`src/rtl/fetch_pipe_if.sv`:
```
// Bus between fetch_pipe and its neighbours: controller enables, instruction memory and the
// pipeline words/PCs handed to the controller. Clock and reset stay outside the bundle.
interface fetch_pipe_if #(
    parameter int unsigned COUNT_W = 16
);
    logic               PCwrite;
    logic               PCSel;
    logic [7:0]         branch_target;
    logic               IRload;
    logic               IR1_Sel;
    logic               IR3load;
    logic               IR4load;
    logic               PCWrite2;
    logic               PCWrite3;
    logic               IncCount;
    logic [7:0]         imem_rdata;
    logic [7:0]         imem_addr;
    logic [7:0]         Next_IR;
    logic [7:0]         IR;
    logic [7:0]         IR3;
    logic [7:0]         IR4;
    logic [7:0]         pc2;
    logic [7:0]         pc3;
    logic [COUNT_W-1:0] inst_count;
    logic               halted;

    // Controller and memory side.
    modport master (
        output PCwrite, PCSel, branch_target, IRload, IR1_Sel, IR3load, IR4load,
               PCWrite2, PCWrite3, IncCount, imem_rdata,
        input  imem_addr, Next_IR, IR, IR3, IR4, pc2, pc3, inst_count, halted
    );

    // Fetch pipeline side.
    modport slave (
        input  PCwrite, PCSel, branch_target, IRload, IR1_Sel, IR3load, IR4load,
               PCWrite2, PCWrite3, IncCount, imem_rdata,
        output imem_addr, Next_IR, IR, IR3, IR4, pc2, pc3, inst_count, halted
    );
endinterface

```
`src/rtl/fetch_pipe.sv`:
```
// Instruction fetch and pipeline registers: PC, IR/IR3/IR4 stages, in-flight PCs, instruction
// counter and STOP flag. Every load enable comes from the controller.
module fetch_pipe #(
    parameter logic [7:0]  NOP_WORD = 8'h0A,
    parameter int unsigned COUNT_W  = 16
) (
    input logic         clock,
    input logic         reset,
    fetch_pipe_if.slave bus
);

    localparam logic [3:0]         StopOpcode = 4'b0001;
    localparam logic [COUNT_W-1:0] CountOne   = {{(COUNT_W-1){1'b0}}, 1'b1};

    logic [7:0]         pc_q,     pc_d;
    logic [7:0]         ir_q,     ir_d;
    logic [7:0]         ir3_q,    ir3_d;
    logic [7:0]         ir4_q,    ir4_d;
    logic [7:0]         pc2_q,    pc2_d;
    logic [7:0]         pc3_q,    pc3_d;
    logic [COUNT_W-1:0] count_q,  count_d;
    logic               halted_q, halted_d;

    always_comb begin
        pc_d     = pc_q;
        ir_d     = ir_q;
        ir3_d    = ir3_q;
        ir4_d    = ir4_q;
        pc2_d    = pc2_q;
        pc3_d    = pc3_q;
        count_d  = count_q;
        halted_d = halted_q;

        if (bus.PCwrite) begin
            pc_d = bus.PCSel ? (pc_q + 8'd1) : bus.branch_target;
        end

        // The halt flag follows the word entering IR, so a flush bubble clears it.
        if (bus.IRload) begin
            ir_d     = bus.IR1_Sel ? NOP_WORD : bus.imem_rdata;
            halted_d = (ir_d[3:0] == StopOpcode);
        end

        // Downstream stages take the pre-edge value of their upstream neighbour.
        if (bus.IR3load) begin
            ir3_d = ir_q;
        end
        if (bus.IR4load) begin
            ir4_d = ir3_q;
        end
        if (bus.PCWrite2) begin
            pc2_d = pc_q;
        end
        if (bus.PCWrite3) begin
            pc3_d = pc2_q;
        end

        if (bus.IncCount) begin
            count_d = count_q + CountOne;
        end
    end

    always_ff @(posedge clock) begin
        if (!reset) begin
            pc_q     <= 8'h00;
            ir_q     <= NOP_WORD;
            ir3_q    <= NOP_WORD;
            ir4_q    <= NOP_WORD;
            pc2_q    <= 8'h00;
            pc3_q    <= 8'h00;
            count_q  <= '0;
            halted_q <= 1'b0;
        end else begin
            pc_q     <= pc_d;
            ir_q     <= ir_d;
            ir3_q    <= ir3_d;
            ir4_q    <= ir4_d;
            pc2_q    <= pc2_d;
            pc3_q    <= pc3_d;
            count_q  <= count_d;
            halted_q <= halted_d;
        end
    end

    assign bus.imem_addr  = pc_q;
    assign bus.Next_IR    = bus.imem_rdata;
    assign bus.IR         = ir_q;
    assign bus.IR3        = ir3_q;
    assign bus.IR4        = ir4_q;
    assign bus.pc2        = pc2_q;
    assign bus.pc3        = pc3_q;
    assign bus.inst_count = count_q;
    assign bus.halted     = halted_q;

endmodule

```
`src/flat_wrapper.sv`:
```
// flat-port wrapper written by rule: the top's interface ports become plain ports
module fetch_pipe_flat 
#(
    parameter logic [7:0]  NOP_WORD = 8'h0A,
    parameter int unsigned COUNT_W  = 16
)
  (clock, reset, bus_PCwrite, bus_PCSel, bus_branch_target, bus_IRload, bus_IR1_Sel, bus_IR3load, bus_IR4load, bus_PCWrite2, bus_PCWrite3, bus_IncCount, bus_imem_rdata, bus_imem_addr, bus_Next_IR, bus_IR, bus_IR3, bus_IR4, bus_pc2, bus_pc3, bus_inst_count, bus_halted);
  fetch_pipe_if #(.COUNT_W(COUNT_W)) bus_i ();
  input logic clock;
  input logic reset;
  input wire logic [$bits(bus_i.PCwrite)-1:0] bus_PCwrite;
  input wire logic [$bits(bus_i.PCSel)-1:0] bus_PCSel;
  input wire logic [$bits(bus_i.branch_target)-1:0] bus_branch_target;
  input wire logic [$bits(bus_i.IRload)-1:0] bus_IRload;
  input wire logic [$bits(bus_i.IR1_Sel)-1:0] bus_IR1_Sel;
  input wire logic [$bits(bus_i.IR3load)-1:0] bus_IR3load;
  input wire logic [$bits(bus_i.IR4load)-1:0] bus_IR4load;
  input wire logic [$bits(bus_i.PCWrite2)-1:0] bus_PCWrite2;
  input wire logic [$bits(bus_i.PCWrite3)-1:0] bus_PCWrite3;
  input wire logic [$bits(bus_i.IncCount)-1:0] bus_IncCount;
  input wire logic [$bits(bus_i.imem_rdata)-1:0] bus_imem_rdata;
  output wire logic [$bits(bus_i.imem_addr)-1:0] bus_imem_addr;
  output wire logic [$bits(bus_i.Next_IR)-1:0] bus_Next_IR;
  output wire logic [$bits(bus_i.IR)-1:0] bus_IR;
  output wire logic [$bits(bus_i.IR3)-1:0] bus_IR3;
  output wire logic [$bits(bus_i.IR4)-1:0] bus_IR4;
  output wire logic [$bits(bus_i.pc2)-1:0] bus_pc2;
  output wire logic [$bits(bus_i.pc3)-1:0] bus_pc3;
  output wire logic [$bits(bus_i.inst_count)-1:0] bus_inst_count;
  output wire logic [$bits(bus_i.halted)-1:0] bus_halted;
  assign bus_i.PCwrite = bus_PCwrite;
  assign bus_i.PCSel = bus_PCSel;
  assign bus_i.branch_target = bus_branch_target;
  assign bus_i.IRload = bus_IRload;
  assign bus_i.IR1_Sel = bus_IR1_Sel;
  assign bus_i.IR3load = bus_IR3load;
  assign bus_i.IR4load = bus_IR4load;
  assign bus_i.PCWrite2 = bus_PCWrite2;
  assign bus_i.PCWrite3 = bus_PCWrite3;
  assign bus_i.IncCount = bus_IncCount;
  assign bus_i.imem_rdata = bus_imem_rdata;
  assign bus_imem_addr = bus_i.imem_addr;
  assign bus_Next_IR = bus_i.Next_IR;
  assign bus_IR = bus_i.IR;
  assign bus_IR3 = bus_i.IR3;
  assign bus_IR4 = bus_i.IR4;
  assign bus_pc2 = bus_i.pc2;
  assign bus_pc3 = bus_i.pc3;
  assign bus_inst_count = bus_i.inst_count;
  assign bus_halted = bus_i.halted;
  fetch_pipe #(.NOP_WORD(NOP_WORD), .COUNT_W(COUNT_W)) u_core (.clock(clock), .reset(reset), .bus(bus_i));
endmodule
```
`config.mk`:
```
export PLATFORM = asap7
export DESIGN_NAME = fetch_pipe_flat
export DESIGN_NICKNAME = d
export VERILOG_FILES = /design/src/rtl/fetch_pipe_if.sv /design/src/rtl/fetch_pipe.sv /design/src/flat_wrapper.sv
export SDC_FILE = /design/constraint.sdc
export NUM_CORES = 1
export LEC_CHECK = 0
export ABC_AREA = 1
export BUFFER_PORTS_ARGS = -buffer_cell BUFx2_ASAP7_75t_R
export CAP_MARGIN = 20
export CELL_PAD_IN_SITES_DETAIL_PLACEMENT = 2
export CELL_PAD_IN_SITES_GLOBAL_PLACEMENT = 2
export CORE_UTILIZATION = 35
export CORNER = TC
export DETAILED_ROUTE_END_ITERATION = 10
export PLACE_DENSITY = 0.87
export SETUP_SLACK_MARGIN = 2.0
export SYNTH_ARGS = -nofsm -noshare
export SYNTH_HDL_FRONTEND = slang
export SYNTH_SLANG_ARGS = --single-unit
```
`constraint.sdc`:
```
# times in ps, capacitances in fF
create_clock -name clock -period 386 [get_ports clock]
set_input_delay 19.3 -clock clock [delete_from_list [all_inputs] [get_ports clock]]
set_output_delay 19.3 -clock clock [all_outputs]
set_load 5 [all_outputs]
```
==> summary.md, run 1 <==
| Metric | Value |
|---|---|
| Status | `finished, final reports clean` |
| GRT overflow | `0` |
| CTS clk-pin slew, worst paths | `21 ps` |
| Initial DRC Count | `38` |
| Hold Worst Slack | `4.16 ps` |
| CP required | `433 ps` |
| Worst reg-to-reg setup slack | `159 ps` |
| Most common cell after layout, fill and taps aside | `BUFx2` |
| VDD IR-drop max | `4.31 mV` |
| Yosys warning total | `1` |
| Root Driver | `BUFx4` |
| Fin. Hold Viols | `0` |
| Crit path DAT | `274 ps` |
| Antenna-violating nets left | `0` |
| Num CTS Buffers | `9` |
| Critical-path top delay cell | `DFFHQNx1` |
| RSZ-0062 raised after global routing | `false` |
| Crit path from | `u_core.bus.inst_count[1]` |
| # Max-Cap Violations | `0` |
| Most frequent cells in the layout | `120 x BUFx2, 73 x INVx1, 65 x DFFHQNx1` |
| Io pins | `100` |
| Simple-Gate Fraction of Synth Area | `21.9%` |
| Crit path max-delay family | `simple AND/OR/NAND/NOR gates` |
| DRC viols | `0` |
| Share of cells above drive strength 1 | `44.7%` |
| Filler instances | `849` |
| CTS Buffer Depth | `2` |
| Worst Path Max Fanout | `7` |
| P_leak | `0.0481 µW` |
| Num Clock Sinks | `65` |
| Compound-gate portion of the synthesized area | `22.6%` |
| Most Frequent Cell on Critical Path | `NOR2x2` |
| Adder-cell area share of the yosys netlist | `0%` |
| M2 Resource Use GR | `15.8%` |
| Crit Path Class | `register to register` |
| Via density | `6.00` |
| Wire length per cell | `1.85 µm` |
| Syn avg cell area | `0.123 µm²` |
| Worst-Skew Late Latency | `61 ps` |
| Hold Crit Class | `input pin to register` |
| Area growth from synthesis to layout | `26.1%` |
| Max stage delay on crit path | `71 ps` |
| Site Rows | `41` |
| Crit Reg-Reg Endpoint | `u_core.bus.inst_count[12]` |
| NumNets Final | `494` |
| Initial Utilization | `35.6%` |
| Vias in the first global route | `3472` |
| CP endpoint kind | `register` |
| Tcrit/Tclk final | `58.8%` |
| Share of the yosys chip area belonging to registers | `43.2%` |
| Largest net degree at the start of global routing | `51` |
| Port-buffer cells | `99` |
| Routability congestion estimate | `0.534` |
| Ys flop type | `DFFHQNx1` |
| Largest family of logic cells by synthesized area | `compound AO/OA/AOI/OAI gates` |
| Mapped Area | `43.9 µm²` |
| Slew Viols, Final | `0` |
| Slew headroom | `52.2%` |
| Core Region | `123 µm²` |
| Crit path launch type | `register` |
| R2R depth | `6` |
| First-pass GRT wire length | `1680 µm` |
| Xor/xnor share of the synthesized area | `0.365%` |
| Post-synth ARST share | `0%` |
| Total GRT Usage | `7.43%` |
| Cts repair resizes | `0` |
| Synth Instances | `357` |
| Die area | `174 µm²` |
| Critical Path, Cell by Cell | `NOR2x2, NAND3x2, NOR2x2, NAND2x2, OAI21x1, AOI21x1` |
| Clock Skew | `3.47 ps` |
| Highest Clock Rate | `4.41 GHz` |
| First-pass iteration count of the detailed router | `3` |
| Die Ht | `13.2 µm` |
| Pwr/cell area | `8130 nW/µm²` |
| Setup TNS | `0 ps` |
| Post-Syn Nets | `384` |
| Final wirelength | `1030 µm` |
| CP Capture Point | `u_core.bus.inst_count[12]` |
| Busiest layer in global routing | `M2` |
| Final setup vio count | `0` |
| Seq cells post-synth | `65` |
| M3 Use GR | `15.0%` |
| Die width | `13.2 µm` |
| Worst Tran Pin Value | `153 ps` |
| WP buf/inv | `0` |
| Crit. path cell count | `6` |
| CTS tree | `done` |
| M4 Use GR | `2.06%` |
| Hpwl dp | `778 µm` |
| CTS H-tree depth | `3` |
| Worst reg2reg startpoint | `u_core.bus.inst_count[1]` |
| Final min period | `227 ps` |
| Total number of vias | `3323` |
| # diodes | `0` |
| Synth unique cells | `29` |
-- cell type report --
| cell class | instances | area (µm²) | share of cell area, % |
|---|---|---|---|
| Timing Repair Buffer | 121 | 8.84 | 16.0 |
| Sequential cell | 65 | 19.0 | 34.2 |
| Inverter | 79 | 3.63 | 6.56 |
| Clock buffer | 13 | 1.65 | 2.98 |
| Tap cell | 82 | 2.39 | 4.32 |
| Multi-Input combinational cell | 191 | 19.7 | 35.6 |
| Clock inverter | 3 | 0.219 | 0.395 |
-- synthesized netlist by cell type (3+ instances only) --
cell	number	area, µm²
AND2x2	8	0.700
AND3x1	11	0.962
AO21x1	18	1.57
AO22x1	5	0.656
AOI21x1	9	1.05
BUFx2	21	1.53
DFFHQNx1	65	19.0
INVx1	73	3.19
INVx2	5	0.292
NAND2x1	44	3.85
NAND3x1	3	0.481
NOR2x1	16	1.40
NOR2x2	4	0.583
OA211x2	17	1.98
OA21x2	31	3.16
OAI21x1	8	0.933
OR3x1	4	0.350
-- state kept, by name, summed over array words and instances, names as in the netlist --
register               flops
u_core.bus.IR3             8
u_core.bus.pc2             8
u_core.bus.IR              8
u_core.bus.halted          1
u_core.bus.inst_count     16
u_core.bus.IR4             8
u_core.bus.pc3             8
u_core.bus.imem_addr       8
-- worst register-to-register path: cells and delay by family, from the launching register on --
family	cells	stage delay (ps)
DFF	1	71
AOI/OAI and AO/OA	2	32
and+or+nand+nor	4	111
-- power breakdown --
part | switching, µW | total (µW) | internal, µW
Clock | 72.9 | 155 | 82.0
Sequential | 5.96 | 215 | 209
Combinational | 48.2 | 80.6 | 32.4
-- stage by stage --
step / total power (µW) / setup slack (ps) / util [%] / cell area, µm² / instances
floorplan: 280 / 167 / - / 43.9 / 357
global placement: 299 / 162 / 42.2 / 52.0 / 517
detailed placement: 300 / 154 / 42.2 / 52.0 / 517
CTS: 453 / 158 / 45.0 / 55.4 / 554
global route: 464 / 146 / 45.0 / 55.4 / 554
finish: 450 / 159 / 45.0 / 55.4 / 554
-- worst min-delay path by stage --
| stage | start | endpoint | slack, ps | depth (start not counted) |
|---|---|---|---|---|
| after floorplan | bus_imem_rdata[3] | u_core.bus.IR[3] | 26 | 2 |
| after global placement | bus_branch_target[3] | u_core.bus.imem_addr[3] | 48 | 3 |
| after detailed placement | bus_branch_target[3] | u_core.bus.imem_addr[3] | 47 | 3 |
| after CTS | bus_PCSel | u_core.bus.imem_addr[5] | 2 | 3 |
| after global routing | bus_PCSel | u_core.bus.imem_addr[5] | 2 | 3 |
| final | bus_PCSel | u_core.bus.imem_addr[5] | 4 | 3 |
-- routing by layer --
layer / up-vias / wire length, µm
M7: - / 0
M6: 0 / 0
M5: 0 / 58
M4: 81 / 56
M3: 153 / 500
M2: 1755 / 412
M1: 1334 / -
-- logic make-up after synthesis --
group                  count (synthesis)
AO/OA/AOI/OAI                         91
AND/OR/NAND/NOR                       99
flip-flops                            65
XOR/XNOR                               1
buffers and inverters                101
-- timing repair --
action                                  4_1_cts  5_1_grt
endpoints found under the setup margin        0        0
hold buffers                                 21        0
endpoints found under the hold margin        15        0
setup buffers                                 0        0
Note: power is estimated with default switching activity, not from simulation.
==> run 2, diff against run 1 <==
CORE_UTILIZATION = 29   (was 35)
PLACE_DENSITY = 0.77   (was 0.87)
clock period = 190 ps   (was 386 ps; I/O delays follow)
==> summary.md, run 2 (synthesized netlist as in run 1, its figures left out) <==
| Metric | Value |
|---|---|
| Worst Hold Launch | `bus_IR1_Sel` |
| Via density | `5.77 (-3.7%)` |
| Site Rows | `45 (+9.8%)` |
| First-pass GRT wire length | `2010 µm (+20%)` |
| Tcrit/Tclk final | `112% (+53 points)` |
| Critical Path, Cell by Cell | `NOR2x2, NAND3x2, BUFx6f, NOR2x2, INVx2, OA21x2, NOR3x1` |
| Crit. path cell count | `7 (+1)` |
| CP endpoint kind | `register` |
| Most common cell after layout, fill and taps aside | `BUFx2` |
| Die width | `14.3 µm (+8.4%)` |
| Tot Pwr | `1020 µW (+130%)` |
| Worst Tran Pin Value | `67.7 ps (-85.1 ps)` |
| CTS tree | `done` |
| Setup ws final | `-22.1 ps (-181 ps)` |
| Hpwl dp | `826 µm (+6.2%)` |
| Slew headroom | `78.8% (+27 points)` |
| Int Power | `740 µW (+130%)` |
| CTS H-tree depth | `3 (unchanged)` |
| Crit path from | `u_core.bus.inst_count[0]` |
| Initial Utilization | `29.5% (-6.2 points)` |
| Vias in the first global route | `4002 (+15%)` |
| Crit Reg-Reg Endpoint | `u_core.bus.inst_count[6]` |
| Crit Path Class | `register to register` |
| Antenna-violating nets left | `0 (unchanged)` |
| Final wirelength | `1360 µm (+32%)` |
| Hold Crit Class | `input pin to register` |
| Core Region | `149 µm² (+21%)` |
| Total number of vias | `3874 (+17%)` |
| Share of cells above drive strength 1 | `59.6% (+15 points)` |
| Port-buffer cells | `99 (unchanged)` |
| Crit path max-delay family | `simple AND/OR/NAND/NOR gates` |
| Root Driver | `BUFx4` |
| Final cell count without fillers | `671 (+21%)` |
| Largest net degree at the start of global routing | `26 (-49%)` |
| Fin. Hold Viols | `0 (unchanged)` |
| RSZ-0062 raised after global routing | `true` |
| VDD IR-drop max | `3.81 mV (-11%)` |
| P_leak | `0.0719 µW (+49%)` |
| Sw Share | `27.5% (-0.72 points)` |
| First-pass iteration count of the detailed router | `3 (unchanged)` |
| Max reg flops | `16 (unchanged)` |
| DP Cell Count | `560 (+8.3%)` |
| Wire length per cell | `2.02 µm (+9.3%)` |
| Worst Path Max Fanout | `4 (-3)` |
| CTS Buffer Depth | `2 (unchanged)` |
| DRC viols | `0 (unchanged)` |
| Most frequent cells in the layout | `128 x BUFx2, 78 x BUFx3, 64 x DFFHQNx1` |
| Clock Skew | `4.30 ps (+0.831 ps)` |
| Num CTS Buffers | `9 (unchanged)` |
| Setup TNS | `-352 ps (-352 ps)` |
| Switching power | `281 µW (+120%)` |
| Worst-Skew Late Latency | `63 ps (+2 ps)` |
| Die area | `205 µm² (+17%)` |
| Crit path launch type | `register` |
| Clk network pwr share | `35.9% (+1.5 points)` |
| Sequential share of power | `42.5% (-5.2 points)` |
| Placement Setup Slack | `-23.6 ps (-178 ps)` |
| Worst Hold Depth | `5 (+2)` |
| Worst reg-to-reg setup slack | `-22 ps (-181 ps)` |
| Num Clock Sinks | `65 (unchanged)` |
| Pwr/cell area | `15000 nW/µm² (+85%)` |
| Comb pwr share | `21.6% (+3.7 points)` |
| R2R depth | `7 (+1)` |
| Hold endpoint | `u_core.bus.halted` |
| Highest Clock Rate | `4.71 GHz (+7.0%)` |
| Worst reg2reg startpoint | `u_core.bus.inst_count[0]` |
| Critical-path top delay cell | `DFFHQNx1` |
| Filler instances | `998 (+18%)` |
| Crit path DAT | `268 ps (-6 ps)` |
| GRT overflow | `0 (unchanged)` |
| CTS clk-pin slew, worst paths | `23 ps (+2 ps)` |
| Status | `complete, but fails checks` |
| Slew Viols, Final | `0 (unchanged)` |
| Max stage delay on crit path | `68 ps (-3 ps)` |
| WP buf/inv | `2 (+2)` |
| Io pins | `100 (unchanged)` |
| Total GRT Usage | `7.79% (+0.36 points)` |
| Initial DRC Count | `61 (+61%)` |
| Most Frequent Cell on Critical Path | `NOR2x2` |
| Hold Worst Slack | `4.33 ps (+0.174 ps)` |
| Final setup vio count | `27 (+27)` |
| Routability congestion estimate | `0.536 (+0.49%)` |
| Failing checks | `negative setup slack` |
| Final min period | `212 ps (-14.8 ps)` |
| NumNets Final | `603 (+22%)` |
| CP required | `246 ps (-188 ps)` |
| Area growth from synthesis to layout | `54.6%` |
| Die Ht | `14.3 µm (+8.4%)` |
| # diodes | `0 (unchanged)` |
| # Max-Cap Violations | `0 (unchanged)` |
==> run 2: worst max path at each step <==
stage / to / slack [ps]
5_1_grt: bus_imem_addr[2] / -30
2_1_floorplan: u_core.bus.inst_count[11] / -23
3_5_place_dp: u_core.bus.inst_count[14] / -24
3_3_place_gp: u_core.bus.inst_count[14] / -19
6_report: u_core.bus.inst_count[6] / -22
4_1_cts: u_core.bus.inst_count[14] / -19
==> run 2: stage by stage <==
step	cell area, µm²	util [%]
6_report	67.9	45.6
5_1_grt	67.9	45.6
4_1_cts	65.3	43.8
3_5_place_dp	55.4	37.2
3_3_place_gp	55.4	37.2
2_1_floorplan	44.0	-
==> run 2: cell type report <==
| type | count | area (µm²) | area share, % |
|---|---|---|---|
| clock buffers | 14 | 2.04 | 3.01 |
| flip-flops and latches | 65 | 19.0 | 28.0 |
| multi-input cells | 191 | 20.2 | 29.8 |
| inverters | 79 | 4.02 | 5.93 |
| clock inverters | 2 | 0.146 | 0.215 |
| repair buffers | 230 | 19.8 | 29.2 |
| well taps | 90 | 2.62 | 3.87 |
==> run 2: tightest hold or removal path, stage by stage <==
cell and delay (ps):
BUFx2 17, OR4x1 16, OR3x1 14, BUFx2 17
AOI21x1 9
==> run 2: what timing repair did <==
| item | CTS | global route |
|---|---|---|
| hold endpoints to repair | 43 | 6 |
| setup buffers | 27 | 19 |
| pin swaps | 14 | 8 |
| hold buffers | 49 | 1 |
| gates resized for setup | 71 | 28 |
| setup endpoints to repair | 37 | 50 |
==> run 2: power groups by stage <==
| stage | Sequential [µW] | Combinational (µW) | Clock, µW |
|---|---|---|---|
| finish | 433 | 221 | 366 |
| global route | 434 | 231 | 386 |
| CTS | 433 | 205 | 371 |
| detailed placement | 450 | 170 | 0 |
| global placement | 450 | 168 | 0 |
| floorplan | 451 | 117 | 0 |
==> run 2: metal layers <==
metal,wire length [µm],global-route usage (%)
M2,547,15.9
M3,683,16.1
M4,71,2.45
M5,55,3.31
M6,0,0
M7,0,0
==> run 3, diff against run 2 <==
ABC_AREA = not set   (was 1)
==> summary.md, run 3 <==
| Metric | Value |
|---|---|
| Tcrit/Tclk final | `123% (+11 points)` |
| Synth Instances | `356 (-0.28%)` |
| Status | `complete, but fails checks` |
| Final setup vio count | `19 (-30%)` |
| Slew headroom | `73.8% (-5.1 points)` |
| Syn avg cell area | `0.122 µm² (-0.95%)` |
| Core Region | `144 µm² (-3.1%)` |
| Count leader, synth | `INVx1` |
| Crit path DAT | `281 ps (+13 ps)` |
| Num Clock Sinks | `65 (unchanged)` |
| Highest Clock Rate | `4.29 GHz (-8.9%)` |
| Most frequent cells in the layout | `110 x BUFx2, 72 x BUFx3, 65 x DFFHQNx1` |
| Worst Path Max Fanout | `5 (+1)` |
| Slew Viols, Final | `0 (unchanged)` |
| RSZ-0062 raised after global routing | `true` |
| Die area | `202 µm² (-1.1%)` |
| # diodes | `0 (unchanged)` |
| Pwr/cell area | `14300 nW/µm² (-4.6%)` |
| Critical-path top delay cell | `DFFHQNx1` |
| Total number of vias | `3796 (-2.0%)` |
| Fin. Hold Viols | `0 (unchanged)` |
| Max stage delay on crit path | `56 ps (-11 ps)` |
| VDD IR-drop max | `2.96 mV (-22%)` |
| Xor/xnor share of the synthesized area | `1.51% (+1.1 points)` |
| Via density | `5.95 (+3.1%)` |
| Crit path launch type | `register` |
| Worst Tran Pin Value | `83.9 ps (+16.2 ps)` |
| First-pass GRT wire length | `1810 µm (-10%)` |
| Setup ws final | `-42.9 ps (-20.8 ps)` |
| Ys flop type | `DFFHQNx1` |
| Most Frequent Cell on Critical Path | `OR5x1` |
| Setup TNS | `-484 ps (-132 ps)` |
| Final instance area | `63.9 µm² (-5.9%)` |
| CTS clk-pin slew, worst paths | `22 ps (-2 ps)` |
| Total GRT Usage | `7.17% (-0.61 points)` |
| Post-synth ARST share | `0% (unchanged)` |
| Crit Path Class | `register to register` |
| Max reg flops | `16 (unchanged)` |
| Final wirelength | `1230 µm (-9.4%)` |
| Io pins | `100 (unchanged)` |
| P_leak | `0.0693 µW (-3.6%)` |
| Worst-Skew Late Latency | `62 ps (about the same)` |
| Die Ht | `14.2 µm (-0.53%)` |
| Cell accounting for the most synthesized area | `DFFHQNx1` |
| # Max-Cap Violations | `0 (unchanged)` |
| Simple-Gate Fraction of Synth Area | `22.2% (+0.31 points)` |
| Num CTS Buffers | `9 (unchanged)` |
| Share of the yosys chip area belonging to registers | `43.7% (+0.54 points)` |
| Commonest cells in the netlist | `76 x INVx1, 65 x DFFHQNx1, 42 x NAND2x1` |
| Clock Skew | `3.69 ps (-0.607 ps)` |
| DRC viols | `0 (unchanged)` |
| Critical Path, Cell by Cell | `OR5x1, OR5x1, BUFx6f, OR3x1, AOI21x1` |
| Initial Utilization | `30.0% (+0.56 points)` |
| CP endpoint kind | `register` |
| GRT overflow | `0 (unchanged)` |
| Synth unique cells | `26 (-10%)` |
| Largest net degree at the start of global routing | `29 (+12%)` |
| Post-Syn Nets | `383 (-0.26%)` |
| Placement Setup Slack | `-49.1 ps (-25.5 ps)` |
| Hpwl dp | `822 µm (-0.40%)` |
| Hold Crit Class | `input pin to register` |
| Final min period | `233 ps (+20.8 ps)` |
| Largest family of logic cells by synthesized area | `simple AND/OR/NAND/NOR gates` |
| M4 WL | `96 µm (+35%)` |
| Routability congestion estimate | `0.528 (-1.6%)` |
| Area growth from synthesis to layout | `47.4%` |
| CTS Buffer Depth | `2 (unchanged)` |
| Initial DRC Count | `23 (-62%)` |
| Filler instances | `946 (-5.2%)` |
| First-pass iteration count of the detailed router | `3 (unchanged)` |
| Adder-cell area share of the yosys netlist | `0% (unchanged)` |
| CTS tree | `done` |
| Crit path max-delay family | `simple AND/OR/NAND/NOR gates` |
| Die width | `14.2 µm (-0.53%)` |
| Yosys top cell area share | `43.7% (+0.54 points)` |
| Yosys warning total | `1 (unchanged)` |
| CP required | `238 ps (-7 ps)` |
| Wire length per cell | `1.93 µm (-4.7%)` |
| Mapped Area | `43.3 µm² (-1.2%)` |
| Site Rows | `44 (-2.2%)` |
| Routed wire length on M3 | `607 µm (-11%)` |
| Compound-gate portion of the synthesized area | `20.4% (-2.2 points)` |
| Post-placement cell area | `53.9 µm² (-2.6%)` |
| Port-buffer cells | `99 (unchanged)` |
| WP buf/inv | `1 (-1)` |
| NumNets Final | `572 (-5.1%)` |
| Post-layout util | `44.3% (-1.3 points)` |
| M2 wire length | `472 µm (-14%)` |
| Area contributors post-synth | `DFFHQNx1 44%, OA211x2 9.1%, NAND2x1 8.5%` |
| Seq cells post-synth | `65 (unchanged)` |
| Vias in the first global route | `3750 (-6.3%)` |
| Antenna-violating nets left | `0 (unchanged)` |
| Root Driver | `BUFx4` |
| Most common cell after layout, fill and taps aside | `BUFx2` |
| Share of cells above drive strength 1 | `56.7% (-2.8 points)` |
| CTS H-tree depth | `3 (unchanged)` |
| Failing checks | `negative setup slack` |
-- run 3: changes by cell type in the layout (fill, tap and decap cells not counted), moves of 5 or more --
cell	previous run	this run
AO21x1	18	13
AND2x2	7	20
OR3x1	4	14
NOR2x1	12	3
BUFx3	78	72
OA211x2	17	34
OA21x2	31	9
BUFx2	128	110
AOI21x1	9	3
NOR2x2	8	1
OR5x1	0	5
-- run 3: report_power, final --
group	internal, µW	switching, µW	leakage, µW
Clock	156	143	0.00211
Sequential	423	9.09	0.0145
Combinational	85.9	100	0.0528
-- run 3: cell type report --
type	count	area [µm²]	share of cell area [%]
inverters	77	3.83	6.00
clock buffers	15	1.66	2.60
flip-flops and latches	65	19.0	29.7
well taps	88	2.57	4.02
multi-input cells	189	19.2	30.0
repair buffers	203	17.6	27.6
clock inverters	1	0.0729	0.114
-- run 3: final timing paths --
path,slack (ps),from,cells after the start,end
worst max-delay path,-43,u_core.bus.inst_count[5],5,u_core.bus.inst_count[10]
worst min-delay path,4,bus_PCWrite3,2,u_core.bus.pc3[1]
worst max register to register,-43,u_core.bus.inst_count[5],5,u_core.bus.inst_count[10]
worst min register to register,66,u_core.bus.IR4[1],2,u_core.bus.IR4[1]
-- run 3: logic make-up after synthesis --
| kind of cell | Yosys count |
|---|---|
| AOI/OAI and AO/OA | 79 |
| DFF | 65 |
| and+or+nand+nor | 106 |
| xor gates and xnor gates | 4 |
| buffers and inverters | 102 |
-- run 3: what timing repair did --
item / in CTS / in global routing
hold endpoints to repair: 30 / 4
hold buffers: 26 / 3
setup buffers: 19 / 30
pin swaps: 16 / 15
gates cloned: 1 / 0
resized for setup: 66 / 28
setup endpoints to repair: 39 / 51
-- run 3: metal layers --
layer | vias up | share of wire [%] | global-route usage (%)
M1 | 1530 | - | -
M2 | 2030 | 38 | 14.6
M3 | 164 | 49 | 14.2
M4 | 72 | 7.8 | 2.99
M5 | 0 | 4.4 | 3.28
M6 | 0 | 0 | 0
M7 | - | 0 | 0
-- run 3: stage by stage --
stage,hold WS [ps],std cells,power [µW]
final,4.09,638,916
after global routing,-0.127,638,944
after CTS,0.621,609,910
after detailed placement,52.3,547,604
after global placement,51.8,547,602
after floorplan,28.6,356,557
